$ cat config.mk
export PLATFORM = ihp-sg13g2
export DESIGN_NAME = coalescing_store_buffer
export DESIGN_NICKNAME = d
export VERILOG_FILES = /design/src/rtl/sb_pkg.sv /design/src/rtl/sb_match.sv /design/src/rtl/coalescing_store_buffer.sv
export SDC_FILE = /design/constraint.sdc
export NUM_CORES = 1
export LEC_CHECK = 0
export BUFFER_PORTS_ARGS = -buffer_cell sg13g2_buf_2
export CAP_MARGIN = 20
export CORE_MARGIN = 35
export CORE_UTILIZATION = 50
export CTS_BUF_LIST = sg13g2_buf_16
export DETAILED_ROUTE_END_ITERATION = 7
export GPL_TIMING_DRIVEN = 0
export PLACE_DENSITY = 0.73
export RECOVER_POWER = 100
export SLEW_MARGIN = 0
export SYNTH_ARGS = -nofsm -noshare
export SYNTH_HDL_FRONTEND = slang
export SYNTH_SLANG_ARGS = --single-unit
$ cat constraint.sdc
create_clock -name clk -period 2.64 [get_ports clk]
set_input_delay 0.264 -clock clk [delete_from_list [all_inputs] [get_ports clk]]
set_output_delay 0.264 -clock clk [all_outputs]
set_load 0.02 [all_outputs]
$ cat src/rtl/sb_pkg.sv
// rtl/sb_pkg.sv - shared entry type, widths and byte-mask helper for the coalescing store buffer
package sb_pkg;

    localparam int SB_ADDR_W = 32;
    localparam int SB_DATA_W = 32;
    localparam int SB_BE_W   = SB_DATA_W / 8;

    typedef struct packed {
        logic                 valid;
        logic [SB_ADDR_W-1:0] addr;
        logic [SB_DATA_W-1:0] data;
        logic [SB_BE_W-1:0]   be;
    } sb_entry_t;

    function automatic logic [SB_DATA_W-1:0] be_to_mask(input logic [SB_BE_W-1:0] be);
        logic [SB_DATA_W-1:0] m;
        m = '0;
        for (int i = 0; i < SB_BE_W; i++) begin
            m[8*i +: 8] = {8{be[i]}};
        end
        return m;
    endfunction

endpackage

$ cat src/rtl/sb_match.sv
// rtl/sb_match.sv - DEPTH-way word-address comparator with one-hot hit vector
module sb_match #(
    parameter int DEPTH  = 4,
    parameter int ADDR_W = 32
) (
    input  logic [DEPTH-1:0]             entry_valid,
    input  logic [DEPTH-1:0][ADDR_W-1:0] entry_addr,
    input  logic [ADDR_W-1:0]            key,
    output logic [DEPTH-1:0]             hit,
    output logic                         hit_any
);

    always_comb begin
        hit = '0;
        for (int i = 0; i < DEPTH; i++) begin
            hit[i] = entry_valid[i] && (entry_addr[i] == key);
        end
    end

    assign hit_any = |hit;

endmodule

$ cat src/rtl/coalescing_store_buffer.sv
// rtl/coalescing_store_buffer.sv - FIFO store buffer with same-word coalescing, load forwarding and cache drain
// Address/data widths must equal the sb_pkg entry widths; DEPTH is free (power of 2, >= 2).
module coalescing_store_buffer
    import sb_pkg::*;
#(
    parameter int DEPTH  = 4,
    parameter int ADDR_W = SB_ADDR_W,
    parameter int DATA_W = SB_DATA_W,
    localparam int BE_W  = DATA_W / 8
) (
    input  logic                     clk,
    input  logic                     reset,
    input  logic                     flush,
    input  logic                     st_valid,
    output logic                     st_ready,
    input  logic [ADDR_W-1:0]        st_addr,
    input  logic [DATA_W-1:0]        st_data,
    input  logic [BE_W-1:0]          st_be,
    input  logic                     ld_valid,
    input  logic [ADDR_W-1:0]        ld_addr,
    input  logic [BE_W-1:0]          ld_be,
    output logic                     ld_resp_valid,
    output logic                     ld_hit,
    output logic                     ld_partial,
    output logic [DATA_W-1:0]        ld_data,
    output logic                     drain_valid,
    input  logic                     drain_ready,
    output logic [ADDR_W-1:0]        drain_addr,
    output logic [DATA_W-1:0]        drain_data,
    output logic [BE_W-1:0]          drain_be,
    output logic [$clog2(DEPTH):0]   count,
    output logic                     full,
    output logic                     empty
);

    localparam int PTR_W = $clog2(DEPTH);
    localparam int CNT_W = PTR_W + 1;

    sb_entry_t                   entries [DEPTH];
    logic [PTR_W-1:0]            head;
    logic [PTR_W-1:0]            tail;

    logic [DEPTH-1:0]            ent_valid;
    logic [DEPTH-1:0][ADDR_W-1:0] ent_addr;
    logic [DEPTH-1:0]            st_hit;
    logic [DEPTH-1:0]            ld_hit_vec;
    logic                        st_any;
    logic                        ld_any;
    logic [PTR_W-1:0]            st_idx;
    logic [PTR_W-1:0]            ld_idx;

    logic                        drain_pop;
    logic                        usable_match;
    logic                        st_fire;
    logic                        coalesce;
    logic                        allocate;
    logic [DATA_W-1:0]           st_mask;
    logic [DATA_W-1:0]           merged_data;
    logic                        ld_lookup;
    logic                        ld_covered;

    always_comb begin
        ent_valid = '0;
        ent_addr  = '0;
        for (int i = 0; i < DEPTH; i++) begin
            ent_valid[i] = entries[i].valid;
            ent_addr[i]  = entries[i].addr;
        end
    end

    sb_match #(.DEPTH(DEPTH), .ADDR_W(ADDR_W)) u_st_match (
        .entry_valid (ent_valid),
        .entry_addr  (ent_addr),
        .key         (st_addr),
        .hit         (st_hit),
        .hit_any     (st_any)
    );

    sb_match #(.DEPTH(DEPTH), .ADDR_W(ADDR_W)) u_ld_match (
        .entry_valid (ent_valid),
        .entry_addr  (ent_addr),
        .key         (ld_addr),
        .hit         (ld_hit_vec),
        .hit_any     (ld_any)
    );

    // Coalescing keeps each address in at most one entry, so OR-ing indices is a clean one-hot decode.
    always_comb begin
        st_idx = '0;
        ld_idx = '0;
        for (int i = 0; i < DEPTH; i++) begin
            if (st_hit[i]) st_idx = st_idx | PTR_W'(i);
            if (ld_hit_vec[i]) ld_idx = ld_idx | PTR_W'(i);
        end
    end

    assign empty       = (count == '0);
    assign full        = (count == CNT_W'(DEPTH));
    assign drain_valid = !empty && !flush;
    assign drain_pop   = drain_valid && drain_ready;
    assign drain_addr  = entries[head].addr;
    assign drain_data  = entries[head].data;
    assign drain_be    = entries[head].be;

    // A match on the head that leaves this cycle cannot absorb the store; it must allocate behind it.
    assign usable_match = st_any && !(st_hit[head] && drain_pop);
    assign st_ready     = !flush && (!full || usable_match);
    assign st_fire      = st_valid && st_ready;
    assign coalesce     = st_fire && usable_match;
    assign allocate     = st_fire && !usable_match;

    assign st_mask     = be_to_mask(st_be);
    assign merged_data = (entries[st_idx].data & ~st_mask) | (st_data & st_mask);

    assign ld_lookup  = ld_valid && !flush && ld_any;
    assign ld_covered = ((entries[ld_idx].be & ld_be) == ld_be);

    always_ff @(posedge clk) begin
        if (!reset) begin
            for (int i = 0; i < DEPTH; i++) entries[i] <= '0;
            head          <= '0;
            tail          <= '0;
            count         <= '0;
            ld_resp_valid <= 1'b0;
            ld_hit        <= 1'b0;
            ld_partial    <= 1'b0;
            ld_data       <= '0;
        end else begin
            ld_resp_valid <= ld_valid;
            ld_hit        <= ld_lookup && ld_covered;
            ld_partial    <= ld_lookup && !ld_covered;
            ld_data       <= ld_lookup ? (entries[ld_idx].data & be_to_mask(entries[ld_idx].be)) : '0;
            if (flush) begin
                for (int i = 0; i < DEPTH; i++) entries[i] <= '0;
                head  <= '0;
                tail  <= '0;
                count <= '0;
            end else begin
                if (drain_pop) begin
                    entries[head] <= '0;
                    head          <= head + PTR_W'(1);
                end
                if (coalesce) begin
                    entries[st_idx].data <= merged_data;
                    entries[st_idx].be   <= entries[st_idx].be | st_be;
                end
                if (allocate) begin
                    entries[tail] <= '{valid: 1'b1, addr: st_addr, data: st_data & st_mask, be: st_be};
                    tail          <= tail + PTR_W'(1);
                end
                count <= count + CNT_W'(allocate) - CNT_W'(drain_pop);
            end
        end
    end

endmodule

==> results of run 1 <==
[area by class of cell]
cell class	instances	share of cell area, %
flip-flops and latches	320	32.4
inverters	51	0.574
clock buffers	49	4.59
multi-input cells	1712	42.9
tie cells	320	4.80
plain buffers	384	9.27
repair buffers	309	5.49
[stage by stage]
step / TNS, ps / hold slack (ps)
after global placement: -77.5 / 319
final: 0 / 151
after detailed placement: -263380 / 324
after CTS: 0 / 106
after global routing: -45.9 / 116
after floorplan: 0 / 300
[repair_timing]
item                       4_1_cts  5_1_grt
setup buffers                    8       17
gates cloned                     0        0
gates resized for setup         54       38
setup endpoints to repair      276      222
pin swaps                       12       29
[state kept, by name (all words and copies together) (netlist names), named ones only]
register,count
count,3
entries,276
head,2
ld_data,32
ld_hit,1
ld_partial,1
ld_resp_valid,1
tail,2
[power breakdown]
group / switching (W) / total, W / internal [W]
Sequential: 0.0000207 / 0.00665 / 0.00663
Clock: 0.00149 / 0.00419 / 0.00270
Combinational: 0.000567 / 0.000921 / 0.000354
Total: 0.00208 / 0.0118 / 0.00969
[routing by layer]
| layer | part of all wire [%] | global-route usage [%] |
|---|---|---|
| Metal5 | 0.90 | 0.0481 |
| Metal4 | 7.7 | 1.19 |
| Metal2 | 42 | 25.1 |
| Metal3 | 49 | 21.3 |
[worst max-delay path, cell delays in order]
cell and delay, ps:
sg13g2_buf_8 60, sg13g2_buf_1 270, sg13g2_xnor2_1 210, sg13g2_nand4_1 160, sg13g2_nor4_1 250, sg13g2_nand4_1 140
sg13g2_nor3_1 130, sg13g2_buf_4 150, sg13g2_buf_2 190, sg13g2_buf_8 130, sg13g2_buf_1 230, sg13g2_a21oi_1 130
sg13g2_a221oi_1 180, sg13g2_buf_2 130, sg13g2_mux2_1 100
[cells in the final DEF, fill, tap and decap left out, types with 62 or more instances in the layout]
| cell type | instances |
|---|---|
| sg13g2_nor4_1 | 63 |
| sg13g2_buf_8 | 62 |
| sg13g2_nor2_1 | 162 |
| sg13g2_xnor2_1 | 157 |
| sg13g2_a21oi_1 | 68 |
| sg13g2_tiehi | 320 |
| sg13g2_buf_2 | 256 |
| sg13g2_o21ai_1 | 134 |
| sg13g2_buf_4 | 67 |
| sg13g2_buf_1 | 304 |
| sg13g2_mux2_1 | 186 |
| sg13g2_and2_1 | 150 |
| sg13g2_nand4_1 | 63 |
| sg13g2_mux4_1 | 68 |
| sg13g2_xor2_1 | 108 |
| sg13g2_nand2_1 | 328 |
| sg13g2_dfrbpq_1 | 314 |
[worst paths after layout]
| kind | end | cells past startpoint |
|---|---|---|
| max | entries[1][23]$_SDFFCE_PN0P_ | 15 |
| min | entries[0][61]$_SDFFCE_PN0P_ | 3 |
| max reg2reg | entries[1][23]$_SDFFCE_PN0P_ | 14 |
| min reg2reg | entries[2][64]$_SDFFCE_PN0P_ | 2 |
[logic make-up after synthesis]
family          Yosys count  synth area share, %
mux                     254                 14.5
simple gates            946                 20.2
flops                   320                 38.1
buf+inv                 449                 11.9
compound gates          247                 5.98
xor+xnor                265                 9.34
other cells               1               0.0176
==> results summary, run 1 <==
The flow ran to the end, and the final reports show no timing, DRC or antenna violations. The initial standard-cell utilization of the core came out at 50.7%. At the pin with the least slew margin, the transition time is 485 ps. The worst hold path begins at st_addr[25].

The final standard cell count with taps included and fillers excluded came out at 3145. The worst vdd rail ir drop is 7410 µV. During I/O placement, the number of pins put on the boundary was 220. The die area is 0.127 mm².

Among all flip-flop cells after synthesis, the most frequent one is sg13g2_dfrbpq_1. At the end of routability-driven placement, the weighted congestion stood at 0.675. The minimum setup slack in the final design came out at 77.1 ps.

The initial antenna violation count is 0. The detail route stage leaves a number of antenna-violating nets equal to 0. For this run, the total global-route usage over all layers was measured as 11.8%.

The routed layout has 20163 vias. The highest net fanout along the worst path came out at 8. The critical path data arrival time is 2720 ps. In the post-synthesis netlist, the cell with the most instances is sg13g2_nand2_1. The post-placement cell count is 3085. The largest net degree at the start of global routing is 9. The TritonCTS clock tree is done. The first detailed-routing pass ran for 5 iterations. The clock net sink count came out at 320.

The final-report hold violation count came out at 0. The total number of nets in the final design came out at 3257. The area fraction of the dominant cell type after synthesis is 38.1%. The yosys synthesis warning count came out at 1. The TritonCTS buffer count is 49. The sort of element at the start of the critical path is an input port. The number of pins exceeding their max-slew limit in the final report came to 0. The die span in x came out at 357 µm. The clock passes through at most 3 buffers. The number of buffers inserted by port buffering is 149.

The critical path is of the in -> reg type. In the final layout, the multi-input gates occupy 0.0207 mm². The detailed router finished its first iteration with 1872 violations. The highest clock rate is 390 MHz.

0 antenna diodes ended up in the layout. The total power divided by cell area came out at 243 mW/mm². The total congestion overflow after global routing came out at 0. The analysis attributes to cell leakage a power of 2350 nW.

The average footprint of a synthesized cell came out at 16.6 µm². The slack of the worst reg-to-reg path came out at 80 ps. The insertion delay to the later sink of the worst-skew pair came out at 280 ps. Counting instances in the post-synthesis netlist gives the leading cell types as sg13g2_nand2_1 (328), sg13g2_dfrbpq_1 (320), sg13g2_mux2_1 (186), sg13g2_nor2_1 (163), sg13g2_xnor2_1 (157). The layout filler cell count came out at 4238. Max-cap violations in this run came to 0. Sorting the synthesized cells by area gives the leading types as sg13g2_dfrbpq_1 (38%), sg13g2_mux2_1 (8.2%), sg13g2_mux4_1 (6.3%), sg13g2_nand2_1 (5.8%), sg13g2_xnor2_1 (5.5%). The post-route clock period utilization is 97.1%. sg13g2_dfrbpq_1 takes more of the synthesized area than any other cell.

The area growth from synthesis to layout is 17.5%. The final core area utilization is 59.6%. The gate count after technology mapping is 2482. The path class of the tightest hold or removal check is in -> reg. Clock tree synthesis selected as its root buffer the cell sg13g2_buf_16. The launch point of the worst path is st_addr[31].

The reg-to-reg startpoint is entries[1][52]$_SDFFCE_PN0P_. The via count of the first global-routing pass is 19951. The wire length of the first global-routing pass is 168 mm. The mapped netlist covers 0.0412 mm². The via count normalized by instance count is 6.41.

The estimated wirelength of the detail-placed design came out at 96.3 mm. After clock tree synthesis, the clock-pin slew on the worst setup and hold paths is 20 ps. In the final layout, the share of cells above drive strength 1 is 15.7%.

The well tap count came out at 0. The final setup violation count is 0. The total power is 0.0118 W. The worst setup path is captured at a flop. The sum of Metal3 wire segment lengths after detailed routing is 59.1 mm.

After detailed routing, the average wire length per cell comes to 38.0 µm. The finished layout cell area came out at 0.0484 mm². Buffers inserted to repair hold after CTS numbered 0. The maximum clock skew at final layout is 13.5 ps. The required time of the critical path came out at 2790 ps. The total length of routed wires came out at 120 mm.

The number of max-fanout violations in the final report came to 0. The H-tree was split into 3 levels. The count of cell types in the netlist came out at 37.

The detailed router put a total of 50.2 mm of wire on Metal2. The remaining routing DRC violations is 0. Detailed routing placed a total of 9.22 mm of wire on Metal4. The height of the chip came out at 357 µm. The time the final worst path needs with I/O delays and setup is 2560 ps.

The initialized floorplan defines 75 standard-cell rows. The floorplan step defined a core boundary enclosing 0.0812 mm². The sequential standard cell area is 0.0157 mm². Headroom to the max-slew limit came out at 80.7%. The area of placed instances is 0.0458 mm². Prior to clock tree synthesis, the placed netlist has a worst setup slack of -1220 ps.

The flop and latch count out of synthesis is 320. The share of the Yosys chip area taken by registers is 38.1%.
Note: power is estimated with default switching activity, not from simulation.
==> inputs of run 2 (changes only) <==
Settings changed: ABC_AREA set to 1, PLACE_DENSITY 0.73 to 0.72.
==> run 2 against run 1 <==
The flow now finishes with violations (negative setup slack). Non-clock buffer count grew 139. Critical path type unchanged. Flip-flop and latch count is the same. Largest power group unchanged. Largest cell class unchanged. Core utilization grew 2.2 points.
==> results summary, run 2 <==
The checks that failed: negative setup slack. The sum of Metal3 wire segment lengths after detailed routing came out at 82.6 mm. The area growth from synthesis to layout is 22.0%.

The wire length of the first global-routing pass is 238 mm. The number of cell rows is 79. TritonCTS built the clock tree. The min-delay analysis places its worst path in the category in -> reg. The worst vdd rail ir drop is 16500 µV. The final core area utilization came out at 61.7%. The initial standard-cell utilization of the core came out at 50.6%.

On the critical path, the stage with the largest delay is an instance of sg13g2_xnor2_1. In the layout the commonest cells are sg13g2_nand2_1 (640), sg13g2_nand3_1 (367), sg13g2_buf_1 (344), sg13g2_tiehi (320), sg13g2_dfrbpq_1 (307). The kind of capture point of the worst setup path is a flop. The total vias in the final route came out at 29753. The post-route antenna net violation count is 0. The post-route clock period utilization is 103%. The highest net fanout along the worst path came out at 8. The remaining routing DRC violations came out at 0.

The die is 372 µm wide. After synthesis, the largest family of logic cells by area is simple AND/OR/NAND/NOR gates. On the final layout, the worst clock skew is 12.2 ps. Dividing the detail-routed via count by the number of cells gives 6.83. The clock net in this run drives a total of 320 sinks. The post-placement cell count came out at 4227.

The count of cell types in the netlist is 38. The proportion of layout cells with a drive suffix above 1 is 18.4%. The total number of nets in the final design came out at 4469. For this run, the number of Yosys warnings is 1. In this run the standard cell core region covers 0.0900 mm². The average footprint of a synthesized cell came out at 12.9 µm². The total number of H-tree levels is 3.

The gate count after technology mapping came out at 3542. The critical path is of the in -> reg type. The number of max-fanout violations in the final report is 0.

The finished layout holds 4357 standard cells, fillers aside. The highest clock rate is 367 MHz. In this run, the number of DRC markers left after iteration 0 of detailed routing was 3301.

The TritonCTS buffer count is 49. Summing the sequential cell areas from Yosys gives 34.4% of the chip area. After synthesis, the cell types taking the most area are sg13g2_dfrbpq_1 (34%), sg13g2_nand2_1 (11%), sg13g2_nand3_1 (7.3%), sg13g2_o21ai_1 (6.0%), sg13g2_a21oi_1 (5.8%).

The biggest area contributor in the post-synthesis netlist is sg13g2_dfrbpq_1. On the critical path the largest part of the delay comes from simple AND/OR/NAND/NOR gates. The dominant synthesized flop cell is sg13g2_dfrbpq_1. The total length of routed wires is 175 mm.

The sequential standard cell area is 0.0157 mm². The clock tree buffer depth is 3. On the worst path, the slowest cell contributes a delay of 260 ps. The insertion delay to the later sink of the worst-skew pair came out at 290 ps. The weighted congestion at the end of routability-driven global placement came out at 0.699. In the final timing run, aggregate negative setup slack is -3450 ps. The flip-flop count of the largest register, all copies and words added came out at 276. The total area of multi-input combinational cells came out at 0.0228 mm². At the pin with the least slew margin, the transition time is 389 ps. The initial antenna violation count is 1. The total power divided by cell area is 217 mW/mm². The layout filler cell count is 4975. The total power is 0.0121 W.

Counting flops and latches in the post-synthesis netlist gives 320. The number of pins exceeding their max-slew limit in the final report came to 0. The first TritonRoute pass finished after 5 iterations. The I/O pin total came out at 220. The most prevalent standard cell on the critical path is sg13g2_nand2_2. The wire length on Metal4 is 21.8 mm. The final-report hold violation count is 0. The detailed-route wire length per cell came out at 40.2 µm. The reported max-cap violation count came out at 0. The run finished, with violations left.

Setup repair after global routing could not meet its margin everywhere. The multiplexer share of the synthesized area is 0%. Global routing finished with a remaining overflow of 0. For the worst setup path, the data required time is 2800 ps. The simple-gate share of the synthesized area came out at 30.9%. The largest registers in the layout are entries x276, ld_data x32, count x3. The share of the synthesized area in compound gates (AO/OA/AOI/OAI) came out at 15.5%. The root buffer cell chosen for the clock tree is sg13g2_buf_16. The time the final worst path needs with I/O delays and setup is 2720 ps.

The count of antenna diodes in the layout came out at 0. The final setup violation count is 85. The register with the most flip-flops is entries.

The area fraction of the dominant cell type after synthesis is 34.4%. The parity-gate share of the synthesized area counting xor and xnor cells is 3.12%. The height of the chip is 372 µm. Buffers inserted to repair hold after CTS numbered 0.

In the synthesized netlist, the cells that appear most often are sg13g2_nand2_1 (663), sg13g2_nand3_1 (367), sg13g2_dfrbpq_1 (320), sg13g2_o21ai_1 (302), sg13g2_a21oi_1 (291). The total global-route track usage came out at 15.8%. After layout, the worst setup slack is -83.0 ps. The critical path data arrival time came out at 2890 ps. The most frequent standard cell in the layout excluding fill and tap cells is sg13g2_nand2_1. The static leakage is 2480 nW. The wire length on Metal2 came out at 62.5 mm.

The largest net degree at the start of global routing came out at 9. The die covers 0.138 mm². Detailed placement ended at an HPWL of 141 mm.

The number of buffers inserted by port buffering came out at 159. The well tap count is 0. The synthesized cell area came out at 0.0456 mm². Yosys instantiated no cell more often than sg13g2_nand2_1. The worst slew margin relative to its limit is 84.5%. The worst setup path is launched from an input port. The buffers plus inverters on the worst setup path came out at 11. Clock-pin slew was measured on the worst setup and hold paths at 30 ps. The via count of the first global-routing pass is 27901.
[run 2: cell count changes in the layout (fill, tap and decap cells not counted), sizes merged, moves of 22 or more]
| cell | previous run | this run |
|---|---|---|
| nand2 | 340 | 721 |
| nand3 | 20 | 367 |
| inv | 51 | 324 |
| a21oi | 68 | 292 |
| mux2 | 186 | 0 |
| o21ai | 134 | 302 |
| nor2 | 164 | 309 |
| and2 | 150 | 8 |
| buf | 742 | 881 |
| a22oi | 1 | 105 |
| xnor2 | 157 | 61 |
| xor2 | 108 | 37 |
| mux4 | 68 | 0 |
| nor4 | 87 | 65 |
[run 2: worst paths after layout]
| path | start | end | cells past startpoint | slack (ps) |
|---|---|---|---|---|
| hold reg to reg | entries[2][24]$_SDFFCE_PN0P_ | entries[2][24]$_SDFFCE_PN0P_ | 2 | 310 |
| setup reg to reg | entries[0][65]$_SDFFCE_PN0P_ | entries[3][27]$_SDFFCE_PN0P_ | 26 | -60 |
| hold / removal | st_addr[20] | entries[3][56]$_SDFFCE_PN0P_ | 3 | 150 |
| setup / recovery | st_addr[31] | entries[3][27]$_SDFFCE_PN0P_ | 29 | -80 |
[run 2: final cells by class]
class / count / area share (%)
clock buffer: 49 / 4.00
timing repair buffer: 464 / 9.47
inverter: 324 / 3.72
multi-input combinational: 2512 / 41.1
tie: 320 / 4.18
sequential: 320 / 28.2
buffer: 368 / 9.29
[run 2: timing repair]
action | 4_1_cts | 5_1_grt
pin swaps | 36 | 59
setup buffers | 128 | 45
resized for setup | 228 | 175
endpoints found under the hold margin | 0 | 0
gates cloned | 0 | 0
endpoints found under the setup margin | 339 | 272
[run 2: logic make-up (layout without fill, tap and decap cells)]
kind of cell           Yosys count  after routing
AND/OR/NAND/NOR               1677           1677
AO/OA/AOI/OAI                  737            737
flip-flops                     320            320
other                            1            320
XOR/XNOR                        98             98
buffers and inverters          709           1205
[run 2: where the power goes]
part           internal (W)  total [W]  switching (W)
Clock               0.00270    0.00427        0.00157
Sequential          0.00663    0.00665      0.0000271
Combinational      0.000396    0.00116       0.000761
[run 2: worst reg2reg max path, delay by kind of cell (launching register included)]
| family | cells | stage delay (ps) |
|---|---|---|
| simple gates | 16 | 1290 |
| compound gates | 2 | 270 |
| flops | 1 | 180 |
| buf+inv | 8 | 840 |
[run 2: through the flow]
step / instance area [µm²] / hold slack [ps] / worst slack [ps]
finish: 55600 / 147 / -83.0
detailed placement: 50800 / 296 / -2170
floorplan: 47900 / 279 / 493
global route: 55600 / 96.8 / -96.0
global placement: 49300 / 295 / -388
CTS: 54700 / 98.4 / -89.6
[run 2: per-layer routing]
layer / up-vias / part of all wire (%) / track usage (%)
Metal1: 13292 / - / -
Metal2: 13281 / 36 / 31.0
Metal3: 2731 / 47 / 28.0
Metal4: 449 / 12 / 2.22
Metal5: - / 4.8 / 2.08
==> inputs of run 3 (changes only) <==
Settings changed: CORE_UTILIZATION 50 to 35, PLACE_DENSITY 0.72 to 0.54, SKIP_CTS_REPAIR_TIMING set to 1.
==> run 3 against run 2 <==
The flow still finishes with violations (negative setup slack). Clock skew rose by 7.2 ps. First-iteration DRC count fell by 6.6%. Core utilization decreased by 18 points. Sequential share of layout area down 0.34 points. Cell count barely moved. Setup slack got worse by 200 ps. Wire length up 9.8%. Critical path depth is 2 higher. Non-clock buffer count down 3. Worst hold slack lost 14 ps. Design area is 1.1% higher. Global-route usage is 2.8 points lower. Largest power group unchanged.
==> results summary, run 3 (synthesis gave the netlist of run 2 again) <==
The setup path with the least slack is of type in -> reg. The highest net fanout along the worst path came out at 8. Measured in cells, the most critical reg-to-reg path has a length of 29. The slack of the worst reg-to-reg path is -220 ps. Pin placement for this block handled 220 I/O pins.

The largest single stage delay on the critical path is 230 ps. The worst hold path belongs to the class in -> reg. The worst-case hold slack came out at 133 ps. Counting flops per register, the top entry is entries. The number of max-fanout violations in the final report is 0. The post-route antenna net violation count is 0. The worst hold path was traced through 3 stages.

The reg-to-reg startpoint is entries[1][61]$_SDFFCE_PN0P_. The total number of H-tree levels came out at 3. The floorplan step defined a die boundary enclosing 0.186 mm². The total global-route track usage came out at 13.0%. The number of cell rows is 94. The number of buffers inserted by port buffering is 159. The TritonCTS buffer count is 49. The cell that appears most often on the critical path is sg13g2_buf_16. The height of the chip is 431 µm. The clock-pin slew reported for the worst setup and hold paths after clock tree synthesis came out at 30 ps. The via count of the first global-routing pass came out at 27782. The flip-flop count of the largest register, all copies and words added came out at 276. STA puts the critical path data required time at 2820 ps. The total vias in the final route came out at 29445. The worst slew margin relative to its limit is 81.4%. The tree is rooted in a sg13g2_buf_16. The initial antenna violation count is 2.

The minimum setup slack in the final design is -287 ps. The count of TritonRoute iterations in the first routing pass came out at 5. For the worst-skew pair, the clock arrives at the later sink with an insertion delay of 300 ps. Counting tap cells, the placed design contains a total of 4227 instances.

The wire length of the first global-routing pass came out at 256 mm. The final-report hold violation count was 0. The clock tree buffer depth is 3. The run finished, with violations left. The total length of routed wires is 192 mm. The worst min-delay path endpoint is ld_resp_valid$_SDFF_PN0_. Setup repair after global routing could not meet its margin everywhere. For the pin with the worst max-slew slack, the measured transition is 466 ps.

The highest clock rate came out at 342 MHz. The floorplan core area is 0.128 mm². The initial detailed-routing violation count came out at 3084.

The post-synthesis to final-layout area growth came out at 23.4%. The reported max-cap violation count came out at 0. The die span in x came out at 431 µm.

The largest net degree at the start of global routing is 9. The estimated wirelength of the detail-placed design is 157 mm. The via count normalized by instance count came out at 6.76. After layout, the worst path uses 111% of the clock period. The reg-to-reg critical path endpoint is entries[3][15]$_SDFFCE_PN0P_. The time the final worst path needs with I/O delays and setup came out at 2930 ps.

The weighted congestion at the end of routability-driven global placement is 0.611. The critical path data arrival time came out at 3100 ps. In the routed design, unresolved DRC markers number 0. In the layout the commonest cells are sg13g2_nand2_1 (641), sg13g2_nand3_1 (367), sg13g2_buf_1 (365), sg13g2_tiehi (320), sg13g2_dfrbpq_1 (315). The well tap count is 0. The checks that failed: negative setup slack.

The initial standard-cell utilization of the core is 35.6%. The final setup violation count came out at 270. The total power divided by cell area is 217 mW/mm². STA classifies the critical path endpoint as a flop. The maximum clock skew at final layout came out at 19.4 ps.

STA classifies the critical path startpoint as an input port. The total number of nets in the final design came out at 4466. The final standard cell count with taps included and fillers excluded came out at 4355. The worst vdd rail ir drop came out at 11000 µV. Leaving out fill and tap cells, the most frequent cell in the layout is sg13g2_nand2_1. The number of pins exceeding their max-slew limit in the final report came out at 0. The proportion of layout cells with a drive suffix above 1 came out at 16.7%. The largest individual stage delay along the critical path comes from the cell sg13g2_nand3_1. The total overflow left after global routing is 0. The largest registers in the layout are entries x276, ld_data x32, count x3. The startpoint identified for the worst hold timing path is reset.

TritonCTS built the clock tree. The clock net sink count came out at 320. The static leakage came out at 4770 nW. After detailed routing, the average wire length per cell comes to 44.2 µm.
-- run 3: how the worst max path moves through the flow --
stage | startpoint | end | slack (ps)
floorplan | st_addr[29] | entries[3][10]$_SDFFCE_PN0P_ | 490
finish | st_addr[22] | entries[3][15]$_SDFFCE_PN0P_ | -290
global placement | st_addr[23] | entries[3][29]$_SDFFCE_PN0P_ | -400
CTS | st_addr[30] | entries[2][14]$_SDFFCE_PN0P_ | -2070
detailed placement | st_addr[30] | entries[2][14]$_SDFFCE_PN0P_ | -2410
global route | entries[1][53]$_SDFFCE_PN0P_ | entries[2][11]$_SDFFCE_PN0P_ | -380
-- run 3: per-layer routing --
layer	part of all wire [%]	up-vias	routed length, µm	track usage, %
Metal5	1.5	-	2890	0.430
Metal4	11	229	21400	2.10
Metal3	46	2251	89000	22.1
Metal2	41	13669	79000	28.0
Metal1	-	13296	-	-
-- run 3: power breakdown --
| group | internal [W] | total [W] | switching (W) |
|---|---|---|---|
| Clock | 0.00270 | 0.00435 | 0.00164 |
| Combinational | 0.000413 | 0.00120 | 0.000783 |
| Sequential | 0.00662 | 0.00665 | 0.0000242 |
-- run 3: worst max-delay path: cells and delay by family --
kind                   cells  cell delay, ps
AND/OR/NAND/NOR           13            1090
buffers and inverters     17            1590
AO/OA/AOI/OAI              1             130
-- run 3: cell type report --
cell class,instances,area [µm²]
Tie cell,320,2320
Inverter,324,2050
Buffer,378,5510
Multi-Input combinational cell,2512,22800
Clock buffer,49,2220
Sequential cell,320,15700
Antenna cell,1,5.44
Fill cell,8275,71900
Timing Repair Buffer,451,5660
-- run 3: through the flow --
step	util [%]	setup TNS (ps)	total power (W)	area, µm²	setup WS [ps]
2_1_floorplan	-	0	0.00733	47900	493
3_3_place_gp	38.5	-69540	0.00773	49300	-405
3_5_place_dp	39.7	-527770	0.00778	50800	-2410
4_1_cts	41.4	-427240	0.0121	53000	-2070
5_1_grt	43.9	-77250	0.0124	56200	-379
6_report	43.9	-44100	0.0122	56200	-287
